File: src/rtl/pipe_stage_reg.sv
// Inter-stage pipeline register with a valid/ready handshake, a 2-entry skid buffer,
// a synchronous flush, and NOP bubbles whenever the stage holds nothing.
module pipe_stage_reg #(
  parameter int               WIDTH     = 64,
  parameter logic [WIDTH-1:0] NOP_VALUE = '0
) (
  input  logic             clk,
  input  logic             rst,
  input  logic [WIDTH-1:0] in_data,
  input  logic             in_valid,
  output logic             in_ready,
  output logic [WIDTH-1:0] out_data,
  output logic             out_valid,
  input  logic             out_ready,
  input  logic             flush,
  output logic [1:0]       count
);

  logic [WIDTH-1:0] skid_data;
  logic             skid_valid;
  logic             accept;
  logic             pop;

  assign accept = in_valid & in_ready;
  assign pop    = out_valid & out_ready;

  // count is derived only from flops, so no input reaches it combinationally.
  assign count = {1'b0, out_valid} + {1'b0, skid_valid};

  always_ff @(posedge clk or posedge rst) begin
    if (rst) begin
      out_valid  <= 1'b0;
      out_data   <= NOP_VALUE;
      skid_valid <= 1'b0;
      skid_data  <= '0;
      in_ready   <= 1'b1;
    end else if (flush) begin
      out_valid  <= 1'b0;
      out_data   <= NOP_VALUE;
      skid_valid <= 1'b0;
      in_ready   <= 1'b1;
    end else if (!out_valid || (pop && !skid_valid)) begin
      if (accept) begin
        out_data  <= in_data;
        out_valid <= 1'b1;
      end else begin
        out_data  <= NOP_VALUE;
        out_valid <= 1'b0;
      end
    end else if (pop) begin
      // The skid entry moves up to main; in_ready was 0, so nothing new arrives.
      out_data   <= skid_data;
      skid_valid <= 1'b0;
      in_ready   <= 1'b1;
    end else if (accept) begin
      skid_data  <= in_data;
      skid_valid <= 1'b1;
      in_ready   <= 1'b0;
    end
  end

endmodule

File: config.mk
export PLATFORM = asap7
export DESIGN_NAME = pipe_stage_reg
export DESIGN_NICKNAME = d
export VERILOG_FILES = /design/src/rtl/pipe_stage_reg.sv
export SDC_FILE = /design/constraint.sdc
export NUM_CORES = 1
export LEC_CHECK = 0
export ABC_CLOCK_PERIOD_IN_PS = 580
export BUFFER_PORTS_ARGS = -buffer_cell BUFx2_ASAP7_75t_R
export CORE_ASPECT_RATIO = 1.75
export CORE_MARGIN = 1.2
export CORE_UTILIZATION = 50
export CORNER = BC
export CTS_BUF_LIST = BUFx2_ASAP7_75t_R BUFx4_ASAP7_75t_R BUFx8_ASAP7_75t_R
export DETAILED_ROUTE_END_ITERATION = 8
export MAX_ROUTING_LAYER = M5
export PLACE_DENSITY = 0.76
export SYNTH_ARGS = -nofsm -noshare
export SYNTH_HDL_FRONTEND = slang
export SYNTH_SLANG_ARGS = --single-unit
File: constraint.sdc
# times in ps, capacitances in fF
create_clock -name clk -period 580 [get_ports clk]
set_input_delay 174 -clock clk [delete_from_list [all_inputs] [get_ports clk]]
set_output_delay 174 -clock clk [all_outputs]
set_load 5 [all_outputs]
==> metrics.md, run 1 <==
| Metric | Value |
|---|---|
| Cells taking the most area after synthesis | DFFASRHQNx1_ASAP7_75t_R (54%), AO32x1_ASAP7_75t_R (8.1%), OA21x2_ASAP7_75t_R (7.4%) |
| Post-detailed-route count of antenna-violating nets | 0 |
| Vias | 6884 |
| Syn Inst Count | 656 |
| Starting Density | 51.0% |
| Path category of the worst min-delay check | flop to flop |
| Count of buffers from port buffering | 136 |
| Number of global-route vias before repair | 6332 |
| Die X | 12.7 µm |
| Cell area after layout | 113 µm² |
| Post-Route Skew | 4.35 ps |
| Final net count | 964 |
| Global-route wire length before repair | 3.21 mm |
| Post-synthesis instance area | 92.7 µm² |
| Worst-case clock buffer depth | 2 |
| Leakage | 51.2 nW |
| Per-cell via count in the routed design | 6.62 |
| Unique masters post-synth | 21 |
| Total area of multi-input combinational cells | 32.2 µm² |
| RSZ-0062 raised after global routing | false |
| Number of synthesized register bits | 131 |
| DRC viols | 0 |
| Post-CTS setup buffers | 0 |
| Layout Utilization | 62.1% |
| Status | finished clean |
| CP startpoint kind | primary input |
| Number of cell rows | 66 |
| Share of final-layout standard cells stronger than drive strength 1 | 27.6% |
| Clock transition at path regs | 13 ps |
| Final cycle utilization of the critical path | 62.4% |
| Total track usage | 12.5% |
| Crit path kind | primary input to flop |
| Required time at the worst-slack endpoint | 620 ps |
| Final HPWL DP | 1.30 mm |
| Actual slew at the worst max-slew pin | 192 ps |
| Largest fanout of any net on the critical path | 42 |
| Per-cell routed wire length | 1.95 µm |
| Detailed Routing Iterations Pass 1 | 4 |
| Synthesized area per cell | 0.141 µm² |
| CTS Hold Bufs | 0 |
| Clock latency on the worst-skew pair | 58 ps |
| Final-report max-slew violation count | 0 |
| Complex-gate fraction of the synthesized area | 21.9% |
| Gpl congestion | 0.600 |
| Area leader, netlist | DFFASRHQNx1_ASAP7_75t_R |
| Final setup vio count | 0 |
| Synthesized-area fraction occupied by xor and xnor cells | 0.173% |
| Full die area | 259 µm² |
| WP data arrival | 402 ps |
| Sink Count | 131 |
| Violation count after the first detailed-route iteration | 200 |
| Combinational family with the most area after synthesis | compound AO/OA/AOI/OAI gates |
| Total gr overflow | 0 |
| Highest achievable clock rate | 2.76 GHz |
| Share of synthesized area occupied by flip-flops and latches | 53.6% |
| Final std cells w/o fill | 1040 |
| Relative contribution of the clock network to total power | 31.7% |
| Peak supply drop | 0.00301 V |
| Filler cells | 1025 |
| Quantity of gates resized following cts | 0 |
| Clock root buffer | BUFx4_ASAP7_75t_R |
| Final setup TNS | 0 ps |
| YS warnings | 1 |
| Diodes inserted | 0 |
| Area after detailed placement | 108 µm² |
| Core region area | 182 µm² |
| Maximum number of pins on one net before global-route repair | 93 |
| Post-route total power | 943 µW |
| Endpoints failing hold | 0 |
| Relative max-transition margin | 39.9% |
| Kind of end point of the critical path | flop |
| Adder and majority cell fraction of the synthesized area | 0% |
| Comb power frac | 26.0% |
| Sequential cell area | 49.7 µm² |
| Simple-gate portion of the synthesized area | 12.7% |
| Die height | 20.4 µm |
| Area share of the largest cell type after synthesis | 53.6% |
| Total wire length | 2.03 mm |
| Area growth from synthesis to layout | 21.7% |
| Total net switching power | 307 µW |
| Count of max-cap constraint violations | 0 |
| Number of buffers inserted during clock tree synthesis | 17 |
| Placed Instances | 1007 |
| PwrDens | 8350 mW/mm² |
| TritonCTS clock tree | built |
| Switching fraction of total power | 32.5% |
| Seq pwr share | 42.3% |
| H-tree Lvls | 4 |
| Cell Int Power | 636 µW |
| Post-layout minimum cycle time | 362 ps |
| # IOs | 137 |
per-stage QoR:
stage	hold WS [ps]	setup slack [ps]
finish	46.2	218
global placement	46.0	175
floorplan	46.7	65.1
global route	47.3	213
detailed placement	46.4	176
CTS	46.7	218
flip-flops by register name, indices dropped and copies added (netlist names):
name and count:
in_ready 1, out_data 64, out_valid 1, skid_data 64
skid_valid 1
worst max-delay path, cell delays in order:
cell	delay, ps
BUFx2_ASAP7_75t_R	11
INVx1_ASAP7_75t_R	9
OR5x2_ASAP7_75t_R	77
BUFx6f_ASAP7_75t_R	42
BUFx3_ASAP7_75t_R	32
NAND2x1_ASAP7_75t_R	10
OA21x2_ASAP7_75t_R	16
synth_stat cells:
cell type,instances
AND2x2_ASAP7_75t_R,1
AO221x1_ASAP7_75t_R,1
OR3x1_ASAP7_75t_R,65
BUFx6f_ASAP7_75t_R,7
NAND2x1_ASAP7_75t_R,65
INVx1_ASAP7_75t_R,133
AO32x1_ASAP7_75t_R,64
AOI21x1_ASAP7_75t_R,1
BUFx4f_ASAP7_75t_R,2
AND3x1_ASAP7_75t_R,1
BUFx2_ASAP7_75t_R,34
DFFASRHQNx1_ASAP7_75t_R,131
XOR2x2_ASAP7_75t_R,1
NOR2x1_ASAP7_75t_R,1
INVx2_ASAP7_75t_R,2
OAI22x1_ASAP7_75t_R,1
OA21x2_ASAP7_75t_R,67
TIEHIx1_ASAP7_75t_R,1
OR5x1_ASAP7_75t_R,1
AO21x1_ASAP7_75t_R,64
BUFx3_ASAP7_75t_R,13
routing by layer:
| metal | GRT usage (%) | routed length (µm) |
|---|---|---|
| M7 | - | 0 |
| M6 | - | 0 |
| M5 | 3.57 | 103 |
| M4 | 2.75 | 169 |
| M3 | 21.0 | 1100 |
| M2 | 19.1 | 660 |
area by class of cell:
| class | count | area share [%] |
|---|---|---|
| Sequential cell | 131 | 44.0 |
| Tap cell | 132 | 3.41 |
| Clock inverter | 12 | 0.865 |
| Tie cell | 131 | 5.08 |
| Multi-Input combinational cell | 333 | 28.6 |
| Clock buffer | 20 | 2.94 |
| Inverter | 135 | 5.28 |
| Timing Repair Buffer | 146 | 9.87 |
cell families (layout without fill, tap and decap cells):
family,after synthesis,count (layout)
AOI/OAI and AO/OA,198,198
xor gates and xnor gates,1,1
DFF,131,131
buffers and inverters,191,313
and+or+nand+nor,134,134
other,1,131
power by group through the flow:
stage	Combinational [mW]	Sequential [mW]	Clock, mW
2_1_floorplan	0.204	0.402	0
3_3_place_gp	0.240	0.405	0
3_5_place_dp	0.243	0.405	0
4_1_cts	0.244	0.399	0.302
5_1_grt	0.258	0.402	0.312
6_report	0.245	0.399	0.299
cell usage in the layout, fill, tap and decap left out, types with 2 or more instances in the layout:
master / n
NAND2x1_ASAP7_75t_R: 65
DFFASRHQNx1_ASAP7_75t_R: 131
AO21x1_ASAP7_75t_R: 64
OR3x1_ASAP7_75t_R: 65
INVx3_ASAP7_75t_R: 6
TIEHIx1_ASAP7_75t_R: 131
AO32x1_ASAP7_75t_R: 64
INVx1_ASAP7_75t_R: 132
BUFx8_ASAP7_75t_R: 18
INVx2_ASAP7_75t_R: 4
INVx5_ASAP7_75t_R: 4
BUFx3_ASAP7_75t_R: 7
BUFx2_ASAP7_75t_R: 137
BUFx6f_ASAP7_75t_R: 2
OA21x2_ASAP7_75t_R: 67
worst paths after layout:
path                                 end  slack, ps          from  cells past startpoint
min                         out_data[16]         46  out_data[16]                      2
max                        skid_data[31]        218      in_valid                      7
max in group asynchronous       in_ready        360           rst                      3
min reg2reg                 out_data[16]         46  out_data[16]                      2
max reg2reg                 out_data[62]        262    skid_valid                      5
min in group asynchronous   out_data[15]        135           rst                      2
Power figures use the tool's default switching activity.
==> run 2, diff against run 1 <==
--- a/config.mk
+++ b/config.mk
@@ -5,7 +5,7 @@
 export SDC_FILE = /design/constraint.sdc
 export NUM_CORES = 1
 export LEC_CHECK = 0
-export ABC_CLOCK_PERIOD_IN_PS = 580
+export ABC_CLOCK_PERIOD_IN_PS = 370
 export BUFFER_PORTS_ARGS = -buffer_cell BUFx2_ASAP7_75t_R
 export CORE_ASPECT_RATIO = 1.75
 export CORE_MARGIN = 1.2
==> constraint.sdc (replaced) <==
# times in ps, capacitances in fF
create_clock -name clk -period 370 [get_ports clk]
set_input_delay 111 -clock clk [delete_from_list [all_inputs] [get_ports clk]]
set_output_delay 111 -clock clk [all_outputs]
set_load 5 [all_outputs]
==> run 2 against run 1 <==
  * Clock power grew 52%
  * Sequential cell count did not move
  * Clock skew shrank 0.63 ps
  * Final cell count increased by 1.1%
  * Via count increased by 0.58%
  * Sequential power increased by 56%
  * Largest power group unchanged
  * Cell area rose by 0.92%
==> metrics.md, run 2 (same netlist as run 1, synthesis figures left out) <==
| Metric | Value |
|---|---|
| Status | finished clean (unchanged) |
| Per-cell via count in the routed design | 6.59 (was 6.62) |
| Kind of end point of the critical path | output pin (was flop) |
| Count of max-cap constraint violations | 0 (unchanged) |
| CP Cell Sequence | XOR2x2 -> BUFx2 (was BUFx2 -> INVx1 -> OR5x2 -> BUFx6f -> BUFx3 -> NAND2x1 -> OA21x2) |
| Per-cell routed wire length | 2.00 µm (was 1.95 µm) |
| Actual slew at the worst max-slew pin | 137 ps (was 192 ps) |
| H-tree Lvls | 4 (unchanged) |
| Peak supply drop | 0.00506 V (was 0.00301 V) |
| Area after detailed placement | 110 µm² (was 108 µm²) |
| Worst reg-to-reg setup slack | 135 ps (was 262 ps) |
| Final HPWL DP | 1.42 mm (was 1.30 mm) |
| WP data arrival | 184 ps (was 402 ps) |
| RSZ-0062 raised after global routing | false (unchanged) |
| Top library cells by usage in the layout, fill and taps aside | BUFx2_ASAP7_75t_R (136), INVx1_ASAP7_75t_R (132), DFFASRHQNx1_ASAP7_75t_R (131), TIEHIx1_ASAP7_75t_R (131), OA21x2_ASAP7_75t_R (67) (was BUFx2_ASAP7_75t_R (137), INVx1_ASAP7_75t_R (132), DFFASRHQNx1_ASAP7_75t_R (131), TIEHIx1_ASAP7_75t_R (131), OA21x2_ASAP7_75t_R (67)) |
| Terminating pin of the worst hold path | out_data[23] (was out_data[16]) |
| Largest fanout of any net on the critical path | 10 (was 42) |
| Routed length on M3 | 1.15 mm (was 1.10 mm) |
| # IOs | 137 (unchanged) |
| Setup Slack @ Placement | 82.0 ps (was 176 ps) |
| Required time at the worst-slack endpoint | 259 ps (was 620 ps) |
| Wire length on M2 | 661 µm (was 660 µm) |
| Path category of the worst min-delay check | flop to flop (unchanged) |
| Worst hold margin | 46.1 ps (was 46.2 ps) |
| Number of cell rows | 66 (unchanged) |
| Post-Route Skew | 3.72 ps (was 4.35 ps) |
| Quantity of gates resized following cts | 0 (unchanged) |
| Gpl congestion | 0.606 (was 0.600) |
| Final Worst Setup Slack | 75.4 ps (was 218 ps) |
| DRC viols | 0 (unchanged) |
| Final net count | 976 (was 964) |
| Final setup TNS | 0 ps (unchanged) |
| Endpoints failing hold | 0 (unchanged) |
| Violation count after the first detailed-route iteration | 173 (was 200) |
| Post-detailed-route count of antenna-violating nets | 0 (unchanged) |
| Clock transition at path regs | 13 ps (about the same) |
| Reg2Reg Launch Point | out_valid (was skid_valid) |
| Area growth from synthesis to layout | 22.8% (was 21.7%) |
| Most common cell after layout, fill and taps aside | BUFx2_ASAP7_75t_R (unchanged) |
| Cell family with most CP delay | flip-flops (was buffers and inverters) |
| Routed wire length on M4 | 182 µm (was 169 µm) |
| Hold path depth | 2 (unchanged) |
| Vias | 6924 (was 6884) |
| Final-report max-slew violation count | 0 (unchanged) |
| Post-route total power | 1.47 mW (was 943 µW) |
| Destination of the worst register-to-register timing path | skid_data[29] (was out_data[62]) |
| Starting Density | 51.0% (unchanged) |
| Full die area | 259 µm² (unchanged) |
| Final setup vio count | 0 (unchanged) |
| Final std cells w/o fill | 1051 (was 1040) |
| Die X | 12.7 µm (unchanged) |
| Diodes inserted | 0 (unchanged) |
| Global-route wire length before repair | 3.33 mm (was 3.21 mm) |
| Maximum number of pins on one net before global-route repair | 65 (was 93) |
| Number of global-route vias before repair | 6644 (was 6332) |
| TritonCTS clock tree | built (unchanged) |
| Post-CTS setup buffers | 0 (unchanged) |
| Slowest cell delay on critical path | 68 ps (was 77 ps) |
| Share of final-layout standard cells stronger than drive strength 1 | 28.5% (was 27.6%) |
| Final cycle utilization of the critical path | 79.6% |
| Clock latency on the worst-skew pair | 58 ps (about the same) |
| CP startpoint kind | flop (was primary input) |
| Worst min-delay path startpoint | out_data[23] (was out_data[16]) |
| PwrDens | 12900 mW/mm² (was 8350 mW/mm²) |
| Total gr overflow | 0 (unchanged) |
| Layout Utilization | 62.6% (was 62.1%) |
| Count of buffers from port buffering | 136 (unchanged) |
| Detailed Routing Iterations Pass 1 | 4 (unchanged) |
| Registers with the highest flip-flop counts | out_data: 64 flops, skid_data: 64 flops (unchanged) |
| Crit path kind | flop to output pin (was primary input to flop) |
| Clock root buffer | BUFx4_ASAP7_75t_R (unchanged) |
| Total track usage | 13.0% (was 12.5%) |
| Leakage | 52.7 nW (was 51.2 nW) |
| Worst R2R Path Depth | 4 (was 5) |
| Placed Instances | 1020 (was 1007) |
| Total wire length | 2.10 mm (was 2.03 mm) |
| CTS Hold Bufs | 0 (unchanged) |
| Total buffers and inverters traversed by the critical path | 1 (was 4) |
| Relative max-transition margin | 57.1% (was 39.9%) |
| Worst setup startpoint | out_valid (was in_valid) |
| Core region area | 182 µm² (unchanged) |
| Post-layout minimum cycle time | 295 ps |
| Die height | 20.4 µm (unchanged) |
| Cell area after layout | 114 µm² (was 113 µm²) |
| Highest achievable clock rate | 3.39 GHz |
| Max stage delay cell, worst path | DFFASRHQNx1_ASAP7_75t_R (was OR5x2_ASAP7_75t_R) |
| Number of buffers inserted during clock tree synthesis | 17 (unchanged) |
| Sink Count | 131 (unchanged) |
| Worst-case clock buffer depth | 2 (unchanged) |
[run 2: power by group]
| part | switching [mW] | internal, mW | total, mW |
|---|---|---|---|
| Combinational | 0.199 | 0.188 | 0.387 |
| Sequential | 0.0622 | 0.562 | 0.624 |
| Clock | 0.222 | 0.233 | 0.455 |
| Total | 0.483 | 0.983 | 1.47 |
[run 2: worst max path at each step]
stage	end	slack [ps]	cells after the start
3_3_place_gp	skid_data[12]	83	6
3_5_place_dp	skid_data[9]	82	6
5_1_grt	count[0]	70	2
2_1_floorplan	in_ready	86	1
4_1_cts	count[0]	74	2
6_report	count[0]	75	2
[run 2: layout make-up]
cell class              instances  area (µm²)
tie cells                     131        5.73
flip-flops and latches        131        49.7
inverters                     135        5.96
clock inverters                13        1.04
multi-input cells             333        32.2
repair buffers                158        12.4
well taps                     132        3.85
fillers                       996        68.0
clock buffers                  18        3.08
[run 2: tightest hold or removal path: stages, from the launching register on]
cell and delay [ps]:
DFFASRHQNx1_ASAP7_75t_R 38, INVx1_ASAP7_75t_R 7, AO32x1_ASAP7_75t_R 14
[run 2: routing by layer]
layer  share of wire (%)  track usage (%)
M7                     0                -
M6                     0                -
M5                   5.2             3.57
M4                   8.7             2.92
M3                    55             22.5
M2                    31             19.5
==> run 3, diff against run 2 <==
--- a/config.mk
+++ b/config.mk
@@ -5,7 +5,7 @@
 export SDC_FILE = /design/constraint.sdc
 export NUM_CORES = 1
 export LEC_CHECK = 0
-export ABC_CLOCK_PERIOD_IN_PS = 370
+export ABC_CLOCK_PERIOD_IN_PS = 250
 export BUFFER_PORTS_ARGS = -buffer_cell BUFx2_ASAP7_75t_R
 export CORE_ASPECT_RATIO = 1.75
 export CORE_MARGIN = 1.2
@@ -14,7 +14,7 @@
 export CTS_BUF_LIST = BUFx2_ASAP7_75t_R BUFx4_ASAP7_75t_R BUFx8_ASAP7_75t_R
 export DETAILED_ROUTE_END_ITERATION = 8
 export MAX_ROUTING_LAYER = M5
-export PLACE_DENSITY = 0.76
+export PLACE_DENSITY = 0.79
 export SYNTH_ARGS = -nofsm -noshare
 export SYNTH_HDL_FRONTEND = slang
 export SYNTH_SLANG_ARGS = --single-unit
==> constraint.sdc (replaced) <==
# times in ps, capacitances in fF
create_clock -name clk -period 250 [get_ports clk]
set_input_delay 75 -clock clk [delete_from_list [all_inputs] [get_ports clk]]
set_output_delay 75 -clock clk [all_outputs]
set_load 5 [all_outputs]
==> run 3 against run 2 <==
  * Clock power increased by 55%
  * Sequential power increased by 48%
  * Power increased by 51%
  * First-iteration DRC count grew 1.7%
  * Critical path depth grew 1
  * Non-clock buffer count increased by 11
  * Clock-buffer cell count rose by 3
  * Wire length down 1.1%
  * Via count up 1.3%
  * Global-route usage is 0.13 points lower
  * Critical endpoint unchanged
==> metrics.md, run 3 (same netlist as run 1, synthesis figures left out) <==
| Metric | Value |
|---|---|
| Share of final-layout standard cells stronger than drive strength 1 | 29.4% (was 28.5%) |
| Relative max-transition margin | 66.4% (was 57.1%) |
| Area growth from synthesis to layout | 24.9% (was 22.8%) |
| Total gr overflow | 0 (unchanged) |
| Most common cell after layout, fill and taps aside | BUFx2_ASAP7_75t_R (unchanged) |
| Area after detailed placement | 111 µm² (was 110 µm²) |
| Routed length on M3 | 1.10 mm (was 1.15 mm) |
| Clock latency on the worst-skew pair | 59 ps (was 58 ps) |
| Diodes inserted | 0 (unchanged) |
| Worst-case clock buffer depth | 2 (unchanged) |
| Count of max-cap constraint violations | 0 (unchanged) |
| Violation count after the first detailed-route iteration | 176 (was 173) |
| Final setup TNS | 0 ps (unchanged) |
| Detailed Routing Iterations Pass 1 | 4 (unchanged) |
| Final Worst Setup Slack | 7.17 ps (was 75.4 ps) |
| Clock transition at path regs | 14 ps (was 13 ps) |
| Worst R2R Path Depth | 6 (was 4) |
| Final net count | 987 (was 976) |
| Sink Count | 131 (unchanged) |
| Status | finished clean (unchanged) |
| Count of buffers from port buffering | 136 (unchanged) |
| Endpoints failing hold | 0 (unchanged) |
| Actual slew at the worst max-slew pin | 108 ps (was 137 ps) |
| DRC viols | 0 (unchanged) |
| Per-cell routed wire length | 1.95 µm (was 2.00 µm) |
| PwrDens | 19100 mW/mm² (was 12900 mW/mm²) |
| Required time at the worst-slack endpoint | 175 ps (was 259 ps) |
| Number of cell rows | 66 (unchanged) |
| Core region area | 182 µm² (unchanged) |
| Largest fanout of any net on the critical path | 4 (was 10) |
| TritonCTS clock tree | built (unchanged) |
| Wire length on M2 | 671 µm (was 661 µm) |
| Crit path kind | flop to output pin (unchanged) |
| Kind of end point of the critical path | output pin (unchanged) |
| Final cycle utilization of the critical path | 97.1% |
| Per-cell via count in the routed design | 6.60 (was 6.59) |
| Registers with the highest flip-flop counts | out_data: 64 flops, skid_data: 64 flops (unchanged) |
| Path category of the worst min-delay check | primary input to async pin (was flop to flop) |
| Number of global-route vias before repair | 6627 (was 6644) |
| Layout Utilization | 63.7% (was 62.6%) |
| Clock root buffer | BUFx4_ASAP7_75t_R (unchanged) |
| Maximum number of pins on one net before global-route repair | 48 (was 65) |
| Die X | 12.7 µm (unchanged) |
| Full die area | 259 µm² (unchanged) |
| # IOs | 137 (unchanged) |
| Routed wire length on M4 | 208 µm (was 182 µm) |
| H-tree Lvls | 4 (unchanged) |
| Total wire length | 2.08 mm (was 2.10 mm) |
| Placed Instances | 1025 (was 1020) |
| CP startpoint kind | flop (unchanged) |
| Worst reg-to-reg setup slack | 24 ps (was 135 ps) |
| Final std cells w/o fill | 1063 (was 1051) |
| Number of buffers inserted during clock tree synthesis | 17 (unchanged) |
| Global-route wire length before repair | 3.34 mm (was 3.33 mm) |
| Leakage | 55.1 nW (was 52.7 nW) |
| Destination of the worst register-to-register timing path | skid_data[3] (was skid_data[29]) |
| Peak supply drop | 0.00775 V (was 0.00506 V) |
| Final setup vio count | 0 (unchanged) |
| Final HPWL DP | 1.42 mm (about the same) |
| Worst hold margin | 28.4 ps (was 46.1 ps) |
| Post-route total power | 2.21 mW (was 1.47 mW) |
| Final-report max-slew violation count | 0 (unchanged) |
| Top library cells by usage in the layout, fill and taps aside | BUFx2_ASAP7_75t_R (137), INVx1_ASAP7_75t_R (132), DFFASRHQNx1_ASAP7_75t_R (131), TIEHIx1_ASAP7_75t_R (131), OA21x2_ASAP7_75t_R (67) (was BUFx2_ASAP7_75t_R (136), INVx1_ASAP7_75t_R (132), DFFASRHQNx1_ASAP7_75t_R (131), TIEHIx1_ASAP7_75t_R (131), OA21x2_ASAP7_75t_R (67)) |
| Cell area after layout | 116 µm² (was 114 µm²) |
| Post-detailed-route count of antenna-violating nets | 0 (unchanged) |
| Setup Slack @ Placement | 11.9 ps (was 82.0 ps) |
| WP data arrival | 168 ps (was 184 ps) |
| Vias | 7014 (was 6924) |
| Endpoint of the most critical setup path | count[0] (unchanged) |
| Post-layout minimum cycle time | 243 ps |
| Die height | 20.4 µm (unchanged) |
| Reg2Reg Launch Point | out_valid (unchanged) |
| Highest achievable clock rate | 4.12 GHz |
| Total track usage | 12.9% (was 13.0%) |
| Gpl congestion | 0.621 (was 0.606) |
| Post-Route Skew | 5.18 ps (was 3.72 ps) |
| RSZ-0062 raised after global routing | false (unchanged) |
| Worst setup startpoint | out_valid (unchanged) |
| Starting Density | 51.0% (unchanged) |
[run 3: cell types whose count changed in the layout (fill, tap and decap cells not counted), sizes merged]
cell	before	now
INV	148	146
BUF	176	190
[run 3: worst min-delay path by stage]
stage | from | cells past startpoint | end | slack [ps]
2_1_floorplan | skid_data[0] | 2 | skid_data[0] | 47
3_3_place_gp | out_data[15] | 2 | out_data[15] | 46
3_5_place_dp | out_data[42] | 2 | out_data[42] | 46
4_1_cts | in_data[42] | 2 | skid_data[42] | 30
5_1_grt | in_data[42] | 2 | skid_data[42] | 27
6_report | rst | 2 | out_data[17] | 28
[run 3: worst max-delay path, cell delays in order, from the launching register on]
cell                     delay [ps]
DFFASRHQNx1_ASAP7_75t_R          47
BUFx10_ASAP7_75t_R               22
XOR2x2_ASAP7_75t_R               25
BUFx6f_ASAP7_75t_R               14
[run 3: final cells by class]
type | instances | area (µm²)
Clock buffer | 21 | 3.40
Clock inverter | 11 | 0.962
Fill cell | 1015 | 66.1
Inverter | 135 | 5.96
Multi-Input combinational cell | 333 | 32.2
Sequential cell | 131 | 49.7
Tap cell | 132 | 3.85
Tie cell | 131 | 5.73
Timing Repair Buffer | 169 | 14.0
[run 3: metal layers]
| layer | track usage [%] | share of wire, % | up-vias |
|---|---|---|---|
| M1 | - | - | 2578 |
| M2 | 20.8 | 32 | 3827 |
| M3 | 21.5 | 53 | 518 |
| M4 | 2.72 | 10 | 91 |
| M5 | 3.26 | 4.6 | 0 |
| M6 | - | 0 | 0 |
| M7 | - | 0 | - |
[run 3: report_power, final]
group | total (mW) | leakage (nW) | internal [mW] | switching (mW)
clock network | 0.703 | 3.62 | 0.372 | 0.331
logic | 0.588 | 36.4 | 0.288 | 0.299
registers | 0.922 | 15.1 | 0.832 | 0.0906
[run 3: repair_timing]
item	4_1_cts	5_1_grt
hold buffers	0	0
endpoints found under the setup margin	3	1
gates cloned	2	0
gates resized for setup	2	3
pin swaps	0	1
setup buffers	3	1
